===== config.mk =====
export PLATFORM = asap7
export DESIGN_NAME = mmio_uart_tx_flat
export DESIGN_NICKNAME = d
export VERILOG_FILES = /design/src/rtl/mmio_uart_tx_if.sv /design/src/rtl/mmio_uart_tx.sv /design/src/flat_wrapper.sv
export SDC_FILE = /design/constraint.sdc
export NUM_CORES = 1
export LEC_CHECK = 0
export BUFFER_PORTS_ARGS = -buffer_cell BUFx2_ASAP7_75t_R
export CAP_MARGIN = 10
export CORE_MARGIN = 2
export CORE_UTILIZATION = 30
export CORNER = TC
export DETAILED_ROUTE_END_ITERATION = 8
export SETUP_SLACK_MARGIN = 50.0
export SYNTH_ARGS = -nofsm -noshare
export SYNTH_HDL_FRONTEND = slang
export SYNTH_SLANG_ARGS = --single-unit

===== constraint.sdc =====
# times in ps, capacitances in fF
create_clock -name clock -period 1740 [get_ports clock]
set_clock_uncertainty 20 [all_clocks]
set_input_delay 522 -clock clock [delete_from_list [all_inputs] [get_ports clock]]
set_output_delay 522 -clock clock [all_outputs]
set_load 10 [all_outputs]

===== src/rtl/mmio_uart_tx_if.sv =====
// Store/load bus between the MEM stage and the memory-mapped UART transmitter.
interface mmio_uart_tx_if;
    logic        we;
    logic [31:0] addr;
    logic [31:0] wdata;
    logic        sel;
    logic [31:0] rdata;

    modport master (output we, addr, wdata, input sel, rdata);
    modport slave  (input we, addr, wdata, output sel, rdata);
endinterface


===== src/rtl/mmio_uart_tx.sv =====
// Memory-mapped 8N1 serial transmitter: stores to TXDATA queue bytes in a small FIFO,
// a bit-timed serializer drains it onto tx; STATUS and DIVISOR let software pace the link.
module mmio_uart_tx #(
    parameter logic [31:0] BASE_ADDR   = 32'h0000_00C0,
    parameter int unsigned DEPTH       = 4,
    parameter logic [15:0] DEFAULT_DIV = 16'd434
) (
    input  logic          clock,
    input  logic          reset,
    mmio_uart_tx_if.slave bus,
    output logic          tx,
    output logic          busy
);

    localparam int PTR_W = $clog2(DEPTH);
    localparam int CNT_W = PTR_W + 1;

    typedef enum logic [1:0] {IDLE, START, DATA, STOP} state_t;

    state_t           state_q, state_d;
    logic [7:0]       fifo_q [DEPTH];
    logic [7:0]       fifo_d [DEPTH];
    logic [PTR_W-1:0] wr_ptr_q, wr_ptr_d, rd_ptr_q, rd_ptr_d;
    logic [CNT_W-1:0] count_q, count_d;
    logic             ovf_q, ovf_d;
    logic [15:0]      divisor_q, divisor_d;
    logic [15:0]      div_lat_q, div_lat_d;
    logic [15:0]      timer_q, timer_d;
    logic [2:0]       bit_idx_q, bit_idx_d;
    logic [7:0]       shift_q, shift_d;
    logic             tx_q, tx_d;

    logic [1:0]  offset;
    logic        wr_txdata, wr_status, wr_divisor;
    logic        fifo_empty, fifo_full, pop, push_ok, timer_done;
    logic [15:0] eff_div;
    logic [2:0]  count3;
    logic        unused_bits;

    assign offset      = bus.addr[3:2];
    assign bus.sel     = (bus.addr[31:4] == BASE_ADDR[31:4]) && (offset != 2'd3);
    assign wr_txdata   = bus.we && bus.sel && (offset == 2'd0);
    assign wr_status   = bus.we && bus.sel && (offset == 2'd1);
    assign wr_divisor  = bus.we && bus.sel && (offset == 2'd2);
    assign unused_bits = ^{bus.addr[1:0], bus.wdata[31:16]};

    assign fifo_empty = (count_q == '0);
    assign fifo_full  = (count_q == CNT_W'(DEPTH));
    assign pop        = (state_q == IDLE) && !fifo_empty;
    // A pop on the same edge frees the slot, so a push into a full FIFO still lands.
    assign push_ok    = wr_txdata && (!fifo_full || pop);
    assign eff_div    = (divisor_q == 16'd0) ? 16'd1 : divisor_q;
    assign timer_done = (timer_q == div_lat_q - 16'd1);
    assign count3     = 3'(count_q);

    assign busy = (state_q != IDLE) || !fifo_empty;
    assign tx   = tx_q;

    always_comb begin
        bus.rdata = 32'h0;
        if (bus.sel) begin
            case (offset)
                2'd1:    bus.rdata = {25'b0, ovf_q, count3, fifo_empty, fifo_full, busy};
                2'd2:    bus.rdata = {16'b0, divisor_q};
                default: bus.rdata = 32'h0;
            endcase
        end
    end

    always_comb begin
        fifo_d    = fifo_q;
        wr_ptr_d  = wr_ptr_q;
        rd_ptr_d  = rd_ptr_q;
        count_d   = count_q;
        ovf_d     = ovf_q;
        divisor_d = divisor_q;
        if (push_ok) begin
            fifo_d[wr_ptr_q] = bus.wdata[7:0];
            wr_ptr_d         = wr_ptr_q + PTR_W'(1);
        end
        if (pop) begin
            rd_ptr_d = rd_ptr_q + PTR_W'(1);
        end
        if (push_ok && !pop) begin
            count_d = count_q + CNT_W'(1);
        end else if (!push_ok && pop) begin
            count_d = count_q - CNT_W'(1);
        end
        if (wr_status && bus.wdata[6]) begin
            ovf_d = 1'b0;
        end
        if (wr_txdata && !push_ok) begin
            ovf_d = 1'b1;
        end
        if (wr_divisor) begin
            divisor_d = bus.wdata[15:0];
        end
    end

    always_ff @(posedge clock) begin
        if (reset) begin
            state_q <= IDLE;
        end else begin
            state_q <= state_d;
        end
    end

    always_comb begin
        state_d = state_q;
        case (state_q)
            IDLE:  if (!fifo_empty) state_d = START;
            START: if (timer_done) state_d = DATA;
            DATA:  if (timer_done && bit_idx_q == 3'd7) state_d = STOP;
            STOP:  if (timer_done) state_d = IDLE;
        endcase
    end

    // The divisor is latched at the start bit so a mid-frame DIVISOR write waits for the next frame.
    always_comb begin
        tx_d      = tx_q;
        timer_d   = timer_q;
        bit_idx_d = bit_idx_q;
        shift_d   = shift_q;
        div_lat_d = div_lat_q;
        case (state_q)
            IDLE: begin
                tx_d    = 1'b1;
                timer_d = 16'd0;
                if (pop) begin
                    shift_d   = fifo_q[rd_ptr_q];
                    tx_d      = 1'b0;
                    div_lat_d = eff_div;
                end
            end
            START: begin
                if (timer_done) begin
                    timer_d   = 16'd0;
                    tx_d      = shift_q[0];
                    bit_idx_d = 3'd0;
                end else begin
                    timer_d = timer_q + 16'd1;
                end
            end
            DATA: begin
                if (timer_done) begin
                    timer_d = 16'd0;
                    if (bit_idx_q == 3'd7) begin
                        tx_d = 1'b1;
                    end else begin
                        shift_d   = shift_q >> 1;
                        tx_d      = shift_q[1];
                        bit_idx_d = bit_idx_q + 3'd1;
                    end
                end else begin
                    timer_d = timer_q + 16'd1;
                end
            end
            STOP: begin
                tx_d    = 1'b1;
                timer_d = timer_done ? 16'd0 : timer_q + 16'd1;
            end
        endcase
    end

    always_ff @(posedge clock) begin
        if (reset) begin
            for (int i = 0; i < int'(DEPTH); i++) begin
                fifo_q[i] <= 8'h00;
            end
            wr_ptr_q  <= '0;
            rd_ptr_q  <= '0;
            count_q   <= '0;
            ovf_q     <= 1'b0;
            divisor_q <= DEFAULT_DIV;
            div_lat_q <= 16'd1;
            timer_q   <= 16'd0;
            bit_idx_q <= 3'd0;
            shift_q   <= 8'h00;
            tx_q      <= 1'b1;
        end else begin
            fifo_q    <= fifo_d;
            wr_ptr_q  <= wr_ptr_d;
            rd_ptr_q  <= rd_ptr_d;
            count_q   <= count_d;
            ovf_q     <= ovf_d;
            divisor_q <= divisor_d;
            div_lat_q <= div_lat_d;
            timer_q   <= timer_d;
            bit_idx_q <= bit_idx_d;
            shift_q   <= shift_d;
            tx_q      <= tx_d;
        end
    end

endmodule

===== src/flat_wrapper.sv =====
// flat-port wrapper written by rule: the top's interface ports become plain ports
module mmio_uart_tx_flat 
#(
    parameter logic [31:0] BASE_ADDR   = 32'h0000_00C0,
    parameter int unsigned DEPTH       = 4,
    parameter logic [15:0] DEFAULT_DIV = 16'd434
)
  (clock, reset, tx, busy, bus_we, bus_addr, bus_wdata, bus_sel, bus_rdata);
  mmio_uart_tx_if bus_i ();
  input  logic clock;
  input  logic reset;
  output logic tx;
  output logic busy;
  input wire logic [$bits(bus_i.we)-1:0] bus_we;
  input wire logic [$bits(bus_i.addr)-1:0] bus_addr;
  input wire logic [$bits(bus_i.wdata)-1:0] bus_wdata;
  output wire logic [$bits(bus_i.sel)-1:0] bus_sel;
  output wire logic [$bits(bus_i.rdata)-1:0] bus_rdata;
  assign bus_i.we = bus_we;
  assign bus_i.addr = bus_addr;
  assign bus_i.wdata = bus_wdata;
  assign bus_sel = bus_i.sel;
  assign bus_rdata = bus_i.rdata;
  mmio_uart_tx #(.BASE_ADDR(BASE_ADDR), .DEPTH(DEPTH), .DEFAULT_DIV(DEFAULT_DIV)) u_core (.clock(clock), .reset(reset), .bus(bus_i), .tx(tx), .busy(busy));
endmodule

==> results of run 1 <==
-- layout make-up --
type | instances | area (um2) | area share (%)
Multi-Input combinational cell | 434 | 45.7 | 50.8
Sequential cell | 102 | 29.7 | 33.1
Timing Repair Buffer | 68 | 4.97 | 5.53
Tap cell | 120 | 3.50 | 3.89
Inverter | 62 | 2.83 | 3.14
Clock buffer | 10 | 1.36 | 1.51
Clock inverter | 5 | 1.20 | 1.33
Tie cell | 16 | 0.700 | 0.778
-- flip-flops by register name, summed over array words and instances (netlist names) --
register / count
u_core.shift_q: 8
u_core.rd_ptr_q: 2
u_core.timer_q: 16
u_core.wr_ptr_q: 2
u_core.ovf_q: 1
u_core.bit_idx_q: 3
u_core.state_q: 2
u_core.div_lat_q: 16
u_core.fifo_q: 32
u_core.count3: 3
u_core.tx: 1
u_core.divisor_q: 16
-- cells in the final DEF (no fill, tap or decap), types with 2 or more instances in the layout --
| cell type | synthesis | layout |
|---|---|---|
| INVx5 | 0 | 2 |
| OA21x2 | 9 | 9 |
| NOR3x1 | 5 | 5 |
| XOR2x2 | 14 | 14 |
| NAND2x1 | 95 | 95 |
| AO221x1 | 2 | 2 |
| OAI21x1 | 10 | 10 |
| DFFHQNx1 | 102 | 102 |
| BUFx2 | 41 | 67 |
| AND3x1 | 29 | 29 |
| INVx1 | 61 | 60 |
| NAND3x1 | 3 | 3 |
| NOR2x1 | 30 | 30 |
| AND2x2 | 18 | 18 |
| OR5x1 | 7 | 7 |
| BUFx4 | 0 | 9 |
| XNOR2x2 | 17 | 17 |
| CKINVDCx5p33 | 0 | 2 |
| OR4x1 | 6 | 6 |
| AOI21x1 | 5 | 5 |
| OR2x2 | 11 | 11 |
| OR3x1 | 30 | 30 |
| OA22x2 | 5 | 5 |
| AO21x1 | 24 | 24 |
| TIELOx1 | 1 | 16 |
| AND4x1 | 9 | 9 |
| AND5x1 | 5 | 5 |
| OA211x2 | 91 | 91 |
-- power groups by stage --
stage / sequential (mW) / clock [mW] / combinational [mW]
2_1_floorplan: 0.0848 / 0 / 0.0791
3_3_place_gp: 0.0872 / 0 / 0.0840
3_5_place_dp: 0.0871 / 0 / 0.0842
4_1_cts: 0.0839 / 0.0443 / 0.0843
5_1_grt: 0.0844 / 0.0464 / 0.0883
6_report: 0.0838 / 0.0436 / 0.0835
-- through the flow --
step	area, um2	std cells	hold slack (ps)	utilization [%]	worst slack (ps)
2_1_floorplan	83.3	671	33.5	-	401
3_3_place_gp	87.4	802	35.9	32.7	380
3_5_place_dp	87.4	802	36.0	32.7	379
4_1_cts	90.0	817	35.8	33.6	378
5_1_grt	90.0	817	38.1	33.6	372
6_report	90.0	817	35.2	33.6	379
-- how the worst max path moves through the flow --
stage               cells past startpoint  slack, ps             to
finish                                  7        379   bus_rdata[7]
global route                            7        372   bus_rdata[7]
CTS                                     7        378   bus_rdata[7]
detailed placement                      7        379   bus_rdata[7]
global placement                        7        380   bus_rdata[7]
floorplan                               8        401  bus_rdata[10]
-- critical path, stage by stage --
cell and delay, ps:
BUFx2 15, OR4x1 37, OR5x1 51, OR4x1 73
OR2x2 56, NOR2x1 18, BUFx2 41
-- layer usage --
layer | GRT usage [%] | vias up
M1 | - | 2309
M2 | 10.6 | 3053
M3 | 8.53 | 230
M4 | 2.25 | 56
M5 | 1.36 | 0
M6 | 0 | 0
M7 | 0 | -
-- kinds of logic after synthesis --
logic type,share of synthesized area (%)
buffers and inverters,8.71
AND/OR/NAND/NOR,28.0
XOR/XNOR,6.01
AO/OA/AOI/OAI,21.3
other,0.0529
flip-flops,36.0
==> reports/metrics.cfg, run 1 <==
[final_layout]
syn2layout_area_growth_pct = 8.84
layout-drive-gt1-share_pct = 36.6
antenna-diode-count = 0
num-nets-final = 760
layout.filler_cells = 1282

[yosys]
synth.lib_cells_used.distinct = 36
postSynthRegisterBits = 102
synth_commonest_cells = 102 x DFFHQNx1, 95 x NAND2x1, 91 x OA211x2
yosys_most_used_dff = DFFHQNx1
netlist_instances = 656
synthMostInstantiatedCell = DFFHQNx1
synth.avg_cell_area_um2 = 0.126
asyncSetResetFlopFracSynth_pct = 0
largest_cells_by_area_after_synthesis = DFFHQNx1 36%, OA211x2 13%, NAND2x1 10%, BUFx2 3.6%, XNOR2x2 3.3%
synth_area_um2 = 82.7
synth_top_cell_by_area = DFFHQNx1
seq_area_frac_synth_pct = 36.0
yosys_warnings = 1
synth_largest_type_area_fraction_pct = 36.0

[worst_setup_path]
startpoint_type = input port
worstRegToRegCells = 7
critical_path.reg2reg.startpoint = u_core.div_lat_q[0]
worstReg2RegEnd = u_core.timer_q[13]
crit_arrival_ps = 819
maximum_fanout_encountered_on_the_critical_timing_path = 9
critical_path_class = in2out
cp-startpoint = bus_addr[16]
timing.critical_path.to_type = primary output
r2r_setup_slack_ps = 1274
timing.critical_path.required_ps = 1198

[global_routing]
groute.usage.overall_pct = 4.63
grt_start_max_net_pins = 80
via_count_of_the_first_global_routing_pass = 5039
global_route_wire_length_before_repair_mm = 2.61
grt_overflow_total = 0

[drt]
dr_wl_m3_um = 735
routed.top_layer = M5
m4_length_um = 152
drt-wirelength-per-cell_um = 2.00
final_antenna_net_count = 0
dr.first_iter.drc_count = 210
wirelength_routed_mm = 1.63
drtPass1Iterations = 4
sum_of_routed_wire_segments_on_m2_um = 703
route.vias.total = 5648
post_drt_via_cell_ratio = 6.91
drc_errors = 0

[sta]
final_min_period_over_clock_period_pct = 78.2
rsz_0062_raised_after_global_routing = false
maxSlewHeadroom_pct = 18.7
setup_viol_count_final = 0
worstMarginPinSlew_ps = 260
maxSlewViolCount = 0
timing.fmax_mhz = 735
fin_setup_tns_ps = 0
post-route-min-period_ps = 1361
hold_violations = 0

[power]
power.static_leakage_nw = 86.8
power_density_nw_per_um2 = 2340
fin_total_pwr_uw = 211
combPwrFrac_pct = 39.6
power.share.switching_pct = 37.7
power_frac_clock_pct = 20.7
internal_power_uw = 131
worst_vdd_rail_ir_drop_mv = 0.931
power_frac_seq_pct = 39.7
power.net_switching_uw = 79.6

[hold_path]
timing.hold.worst_path_depth = 1
worst_hold_path.endpoint = u_core.bit_idx_q[2]
hold_startpoint = u_core.bit_idx_q[2]
hold_path.class = reg2reg

[placement]
hpwl_mm = 1.19
portBuffers = 67
finalWeightedCongestion = 0.539

[clock_tree]
post_cts_resize_count = 0
cts_tree = done
clock_sinks = 102
clk_path_buf_depth = 2
cts.repair_timing.setup_buffer_count = 0
cts.root.buffer_cell = BUFx4
tritoncts_buffer_count = 9
cts_hold_buffers = 0
cts_max_level = 3
clock_latency_ps = 69
cts.reportedPaths.clkPinSlew_ps = 31

[die]
total_die_area_um2 = 424
boundaryPins = 102
total_core_area_um2 = 268
die_width_um = 20.6
rows = 60
die_h_um = 20.6
initial_utilization_pct = 30.9

[run_status]
run_status = complete, no violations

[run]
cap_violations = 0

(Power assumes the default switching activity.)
==> run 2, diff against run 1 <==
Settings changed: ABC_AREA from default to 1.
Clock period 1740 ps to 1210 ps, I/O delays scaled along.
==> reports/metrics.cfg, run 2 <==
[yosys]
synth_largest_type_area_fraction_pct = 31.2  ; was 36.0%
postSynthRegisterBits = 102  ; unchanged
synth.avg_cell_area_um2 = 0.122  ; was 0.126 um2
netlist_instances = 785  ; was 656
synthMostInstantiatedCell = DFFHQNx1  ; unchanged
yosys_warnings = 1  ; unchanged
synth_area_um2 = 95.5  ; was 82.7 um2
synth.lib_cells_used.distinct = 36  ; unchanged
asyncSetResetFlopFracSynth_pct = 0  ; unchanged
yosys_most_used_dff = DFFHQNx1  ; unchanged
largest_cells_by_area_after_synthesis = DFFHQNx1 31%, OA21x2 8.1%, NOR2x1 7.2%, AO21x1 5.7%, NAND2x1 5.0%  ; was DFFHQNx1 36%, OA211x2 13%, NAND2x1 10%, BUFx2 3.6%, XNOR2x2 3.3%
synth_commonest_cells = 102 x DFFHQNx1, 82 x INVx1, 79 x NOR2x1  ; was 102 x DFFHQNx1, 95 x NAND2x1, 91 x OA211x2
synth_top_cell_by_area = DFFHQNx1  ; unchanged
seq_area_frac_synth_pct = 31.2  ; was 36.0%

[final_layout]
final_core_utilization_pct = 33.2  ; was 33.6%
antenna-diode-count = 0  ; unchanged
mostFrequentLayoutCell = DFFHQNx1  ; unchanged
num-nets-final = 896  ; was 760
layout.filler_cells = 1432  ; was 1282
syn2layout_area_growth_pct = 8.32  ; was 8.84%
layout_common_cells = 102 x DFFHQNx1, 81 x INVx1, 79 x NOR2x1  ; was 102 x DFFHQNx1, 95 x NAND2x1, 91 x OA211x2
layout-drive-gt1-share_pct = 30.2  ; was 36.6%
largest_register = u_core.fifo_q  ; unchanged
flip_flop_count_of_the_largest_register_all_copies_and_words_added = 32  ; unchanged

[clock_tree]
cts.root.buffer_cell = BUFx4  ; unchanged
cts_max_level = 3  ; unchanged
clk_path_buf_depth = 2  ; unchanged
cts_hold_buffers = 0  ; unchanged
post_cts_resize_count = 0  ; unchanged
cts.repair_timing.setup_buffer_count = 0  ; unchanged
clock_latency_ps = 71  ; was 69 ps
cts_tree = done  ; unchanged
clock_sinks = 102  ; unchanged
cts.reportedPaths.clkPinSlew_ps = 34  ; was 31 ps
tritoncts_buffer_count = 9  ; unchanged

[global_routing]
groute.usage.overall_pct = 5.05  ; was 4.63%
grt_overflow_total = 0  ; unchanged
global_route_wire_length_before_repair_mm = 3.13  ; was 2.61 mm
grt_start_max_net_pins = 45  ; was 80
via_count_of_the_first_global_routing_pass = 6000  ; was 5039

[drt]
drc_errors = 0  ; unchanged
route.vias.total = 6494  ; was 5648
final_antenna_net_count = 0  ; unchanged
post_drt_via_cell_ratio = 6.74  ; was 6.91
dr_wl_m3_um = 932  ; was 735 um
m4_length_um = 174  ; was 152 um
dr.first_iter.drc_count = 108  ; was 210
wirelength_routed_mm = 2.00  ; was 1.63 mm
sum_of_routed_wire_segments_on_m2_um = 841  ; was 703 um
drt-wirelength-per-cell_um = 2.07  ; was 2.00 um
drtPass1Iterations = 3  ; was 4

[power]
power_density_nw_per_um2 = 4620  ; was 2340 nW/um2
fin_total_pwr_uw = 478  ; was 211 uW
power.static_leakage_nw = 89.6  ; was 86.8 nW
worst_vdd_rail_ir_drop_mv = 1.22  ; was 0.931 mV

[worst_setup_path]
critical_path.cell_chain = BUFx2 > OR4x1 > OR4x1 > NOR2x1 > AND3x1 > BUFx2  ; was BUFx2 > OR4x1 > OR5x1 > OR4x1 > OR2x2 > NOR2x1 > BUFx2
maximum_fanout_encountered_on_the_critical_timing_path = 18  ; was 9
combined_buffer_and_inverter_count_along_the_critical_path = 2  ; unchanged
path_delay_family = simple AND/OR/NAND/NOR gates  ; unchanged
critPathSlowestCell = NOR2x1  ; was OR4x1
startpoint_type = input port  ; unchanged
critical_path_class = in2out  ; unchanged
timing.critical_path.required_ps = 827  ; was 1198 ps
r2r_setup_slack_ps = 709  ; was 1274 ps
critical_path.max_stage_delay_ps = 61  ; was 73 ps
timing.critical_path.to_type = primary output  ; unchanged
crit_arrival_ps = 616  ; was 819 ps

[sta]
hold_violations = 0  ; unchanged
maxSlewHeadroom_pct = 53.1  ; was 18.7%
timing.fmax_mhz = 1000
post-route-min-period_ps = 999
worstMarginPinSlew_ps = 150  ; was 260 ps
final_min_period_over_clock_period_pct = 82.6
fin_setup_tns_ps = 0  ; unchanged
maxSlewViolCount = 0  ; unchanged
rsz_0062_raised_after_global_routing = false  ; unchanged
setup_viol_count_final = 0  ; unchanged

[run]
cap_violations = 0  ; unchanged

[die]
total_die_area_um2 = 477  ; was 424 um2
boundaryPins = 102  ; unchanged
initial_utilization_pct = 30.6  ; was 30.9%
rows = 65  ; was 60
die_width_um = 21.8  ; was 20.6 um
total_core_area_um2 = 312  ; was 268 um2
die_h_um = 21.8  ; was 20.6 um

[hold_path]
hold_path.class = reg2reg  ; unchanged

[placement]
finalWeightedCongestion = 0.539  ; unchanged
hpwl_mm = 1.52  ; was 1.19 mm
portBuffers = 67  ; unchanged

[run_status]
run_status = complete, no violations  ; unchanged

## run 2: kinds of logic after synthesis
| group | Yosys count | share of synthesized area (%) |
|---|---|---|
| AND/OR/NAND/NOR | 293 | 31.1 |
| flip-flops | 102 | 31.2 |
| XOR/XNOR | 28 | 4.70 |
| AO/OA/AOI/OAI | 225 | 24.6 |
| buffers and inverters | 136 | 8.40 |
| other | 1 | 0.0458 |
## run 2: worst reg2reg max path: cells and delay by family (launching register included)
| family | cells | stage delay (ps) |
|---|---|---|
| simple gates | 7 | 246 |
| xor+xnor | 1 | 42 |
| compound gates | 3 | 88 |
| flops | 1 | 91 |
## run 2: worst paths after layout
check,from,to,cells after the start
min reg2reg,u_core.div_lat_q[15],u_core.div_lat_q[15],1
min,u_core.div_lat_q[15],u_core.div_lat_q[15],1
max reg2reg,u_core.div_lat_q[1],u_core.timer_q[13],11
max,bus_addr[25],bus_rdata[8],6
## run 2: report_power, final
part	internal [mW]	switching (mW)
registers	0.125	0.0227
clock network	0.0190	0.0426
logic	0.102	0.167
total	0.246	0.232
## run 2: final cells by class
cell class	count	area (um2)	area share [%]
tie	16	0.700	0.677
clock inverter	7	1.69	1.64
sequential	102	29.7	28.8
tap	130	3.79	3.67
inverter	83	3.67	3.55
multi-input combinational	546	57.7	55.8
timing repair buffer	71	5.23	5.06
clock buffer	9	0.919	0.888
## run 2: per-stage QoR
step	cell area [um2]	setup WS, ps	instances	hold WS (ps)
after floorplan	96.1	220	800	31.4
after global placement	101	212	948	33.8
after detailed placement	101	210	948	33.8
after CTS	103	210	964	33.6
after global routing	103	202	964	34.9
final	103	211	964	34.3
## run 2: metal layers
layer,GRT usage (%),share of wire [%],vias to the layer above
M2,11.5,42,3531
M6,0,0,0
M3,9.73,47,256
M1,-,-,2658
M4,2.07,8.7,49
M7,0,0,-
M5,1.21,2.4,0
==> run 3, diff against run 2 <==
Clock period 1210 ps to 870 ps, I/O delays scaled along.
==> reports/metrics.cfg, run 3 (synthesis results as in run 2) <==
[run_status]
run_status = complete, no violations  ; unchanged

[sta]
setup_viol_count_final = 0  ; unchanged
hold_violations = 0  ; unchanged
timing.fmax_mhz = 1260
rsz_0062_raised_after_global_routing = false  ; unchanged
maxSlewHeadroom_pct = 42.6  ; was 53.1%
worstMarginPinSlew_ps = 184  ; was 150 ps
fin_setup_tns_ps = 0  ; unchanged
maxSlewViolCount = 0  ; unchanged
post-route-min-period_ps = 794
final_min_period_over_clock_period_pct = 91.2

[clock_tree]
post_cts_resize_count = 0  ; unchanged
cts_max_level = 3  ; unchanged
clock_latency_ps = 73  ; was 71 ps
clk_path_buf_depth = 2  ; unchanged
tritoncts_buffer_count = 9  ; unchanged
cts.root.buffer_cell = BUFx4  ; unchanged
cts.reportedPaths.clkPinSlew_ps = 36  ; was 34 ps
cts.repair_timing.setup_buffer_count = 0  ; unchanged
clock_sinks = 102  ; unchanged
cts_hold_buffers = 0  ; unchanged
cts_tree = done  ; unchanged

[worst_setup_path]
timing.critical_path.required_ps = 589  ; was 827 ps
timing.critical_path.to_type = primary output  ; unchanged
critical_path_class = in2out  ; unchanged
startpoint_type = input port  ; unchanged
crit_arrival_ps = 513  ; was 616 ps
maximum_fanout_encountered_on_the_critical_timing_path = 18  ; unchanged

[drt]
drt-wirelength-per-cell_um = 2.06  ; was 2.07 um
wirelength_routed_mm = 1.98  ; was 2.00 mm
route.vias.total = 6511  ; was 6494
final_antenna_net_count = 0  ; unchanged
post_drt_via_cell_ratio = 6.76  ; was 6.74
dr.first_iter.drc_count = 109  ; was 108
drc_errors = 0  ; unchanged
drtPass1Iterations = 2  ; was 3

[die]
initial_utilization_pct = 30.6  ; unchanged
rows = 65  ; unchanged
boundaryPins = 102  ; unchanged
total_die_area_um2 = 477  ; unchanged
total_core_area_um2 = 312  ; unchanged
die_width_um = 21.8  ; unchanged
die_h_um = 21.8  ; unchanged

[placement]
hpwl_mm = 1.52  ; about the same
finalWeightedCongestion = 0.543  ; was 0.539
portBuffers = 67  ; unchanged

[final_layout]
layout_common_cells = 102 x DFFHQNx1, 81 x INVx1, 79 x NOR2x1  ; unchanged
antenna-diode-count = 0  ; unchanged
flip_flop_count_of_the_largest_register_all_copies_and_words_added = 32  ; unchanged
mostFrequentLayoutCell = DFFHQNx1  ; unchanged
syn2layout_area_growth_pct = 8.08  ; was 8.32%
layout.filler_cells = 1466  ; was 1432
layout-drive-gt1-share_pct = 30.1  ; was 30.2%
largest_register = u_core.fifo_q  ; unchanged
num-nets-final = 895  ; was 896
final_core_utilization_pct = 33.1  ; was 33.2%

[run]
cap_violations = 0  ; unchanged

[power]
power.static_leakage_nw = 89.5  ; was 89.6 nW
worst_vdd_rail_ir_drop_mv = 2.03  ; was 1.22 mV
power_density_nw_per_um2 = 6470  ; was 4620 nW/um2

[global_routing]
groute.usage.overall_pct = 4.98  ; was 5.05%
via_count_of_the_first_global_routing_pass = 5892  ; was 6000
grt_start_max_net_pins = 50  ; was 45
global_route_wire_length_before_repair_mm = 3.10  ; was 3.13 mm
grt_overflow_total = 0  ; unchanged

[hold_path]
hold_path.class = reg2reg  ; unchanged

## run 3: changes by cell type in the layout (fill, tap and decap cells not counted)
cell and change:
CKINVDCx8 -1, CKINVDCx6p67 +1, BUFx3 -1, INVx8 +1, CKINVDCx5p33 -1
## run 3: metrics by stage
stage | setup slack, ps | instances | hold slack [ps] | area, um2 | power [mW]
floorplan | 84.3 | 800 | 31.4 | 96.1 | 0.564
global route | 67.9 | 963 | 36.1 | 103 | 0.694
global placement | 76.0 | 947 | 33.9 | 101 | 0.589
detailed placement | 77.6 | 947 | 33.5 | 101 | 0.591
CTS | 77.1 | 963 | 33.3 | 103 | 0.672
finish | 76.3 | 963 | 32.6 | 103 | 0.668
## run 3: path summary, 6_finish.rpt
path	startpoint	end	slack, ps	depth (start not counted)
hold / removal	u_core.bit_idx_q[2]	u_core.bit_idx_q[2]	33	1
setup reg to reg	u_core.div_lat_q[1]	u_core.timer_q[13]	372	11
hold reg to reg	u_core.bit_idx_q[2]	u_core.bit_idx_q[2]	33	1
setup / recovery	bus_addr[25]	bus_rdata[8]	76	6
## run 3: metal layers
metal | GRT usage [%] | up-vias | wire length, um
M1 | - | 2656 | -
M2 | 11.3 | 3543 | 833
M3 | 9.64 | 252 | 924
M4 | 2.06 | 60 | 171
M5 | 1.28 | 0 | 51
M6 | 0 | 0 | 0
M7 | 0 | - | 0
## run 3: critical path, stage by stage
cell and delay (ps):
BUFx2 15, OR4x1 43, OR4x1 43, NOR2x1 59
AND3x1 43, BUFx2 38
## run 3: area by class of cell
class                           count  area [um2]  area share, %
Multi-Input combinational cell    546        57.7           55.9
Sequential cell                   102        29.7           28.8
Timing Repair Buffer               70        5.15           4.99
Tap cell                          130        3.79           3.67
Inverter                           83        3.67           3.56
Clock inverter                      7        1.55           1.50
Clock buffer                        9       0.919          0.890
Tie cell                           16       0.700          0.678
## run 3: power breakdown
part           total (mW)  switching, mW  internal [mW]
clock network      0.0869         0.0604         0.0265
registers           0.205         0.0313          0.174
logic               0.375          0.234          0.142
total               0.668          0.326          0.342
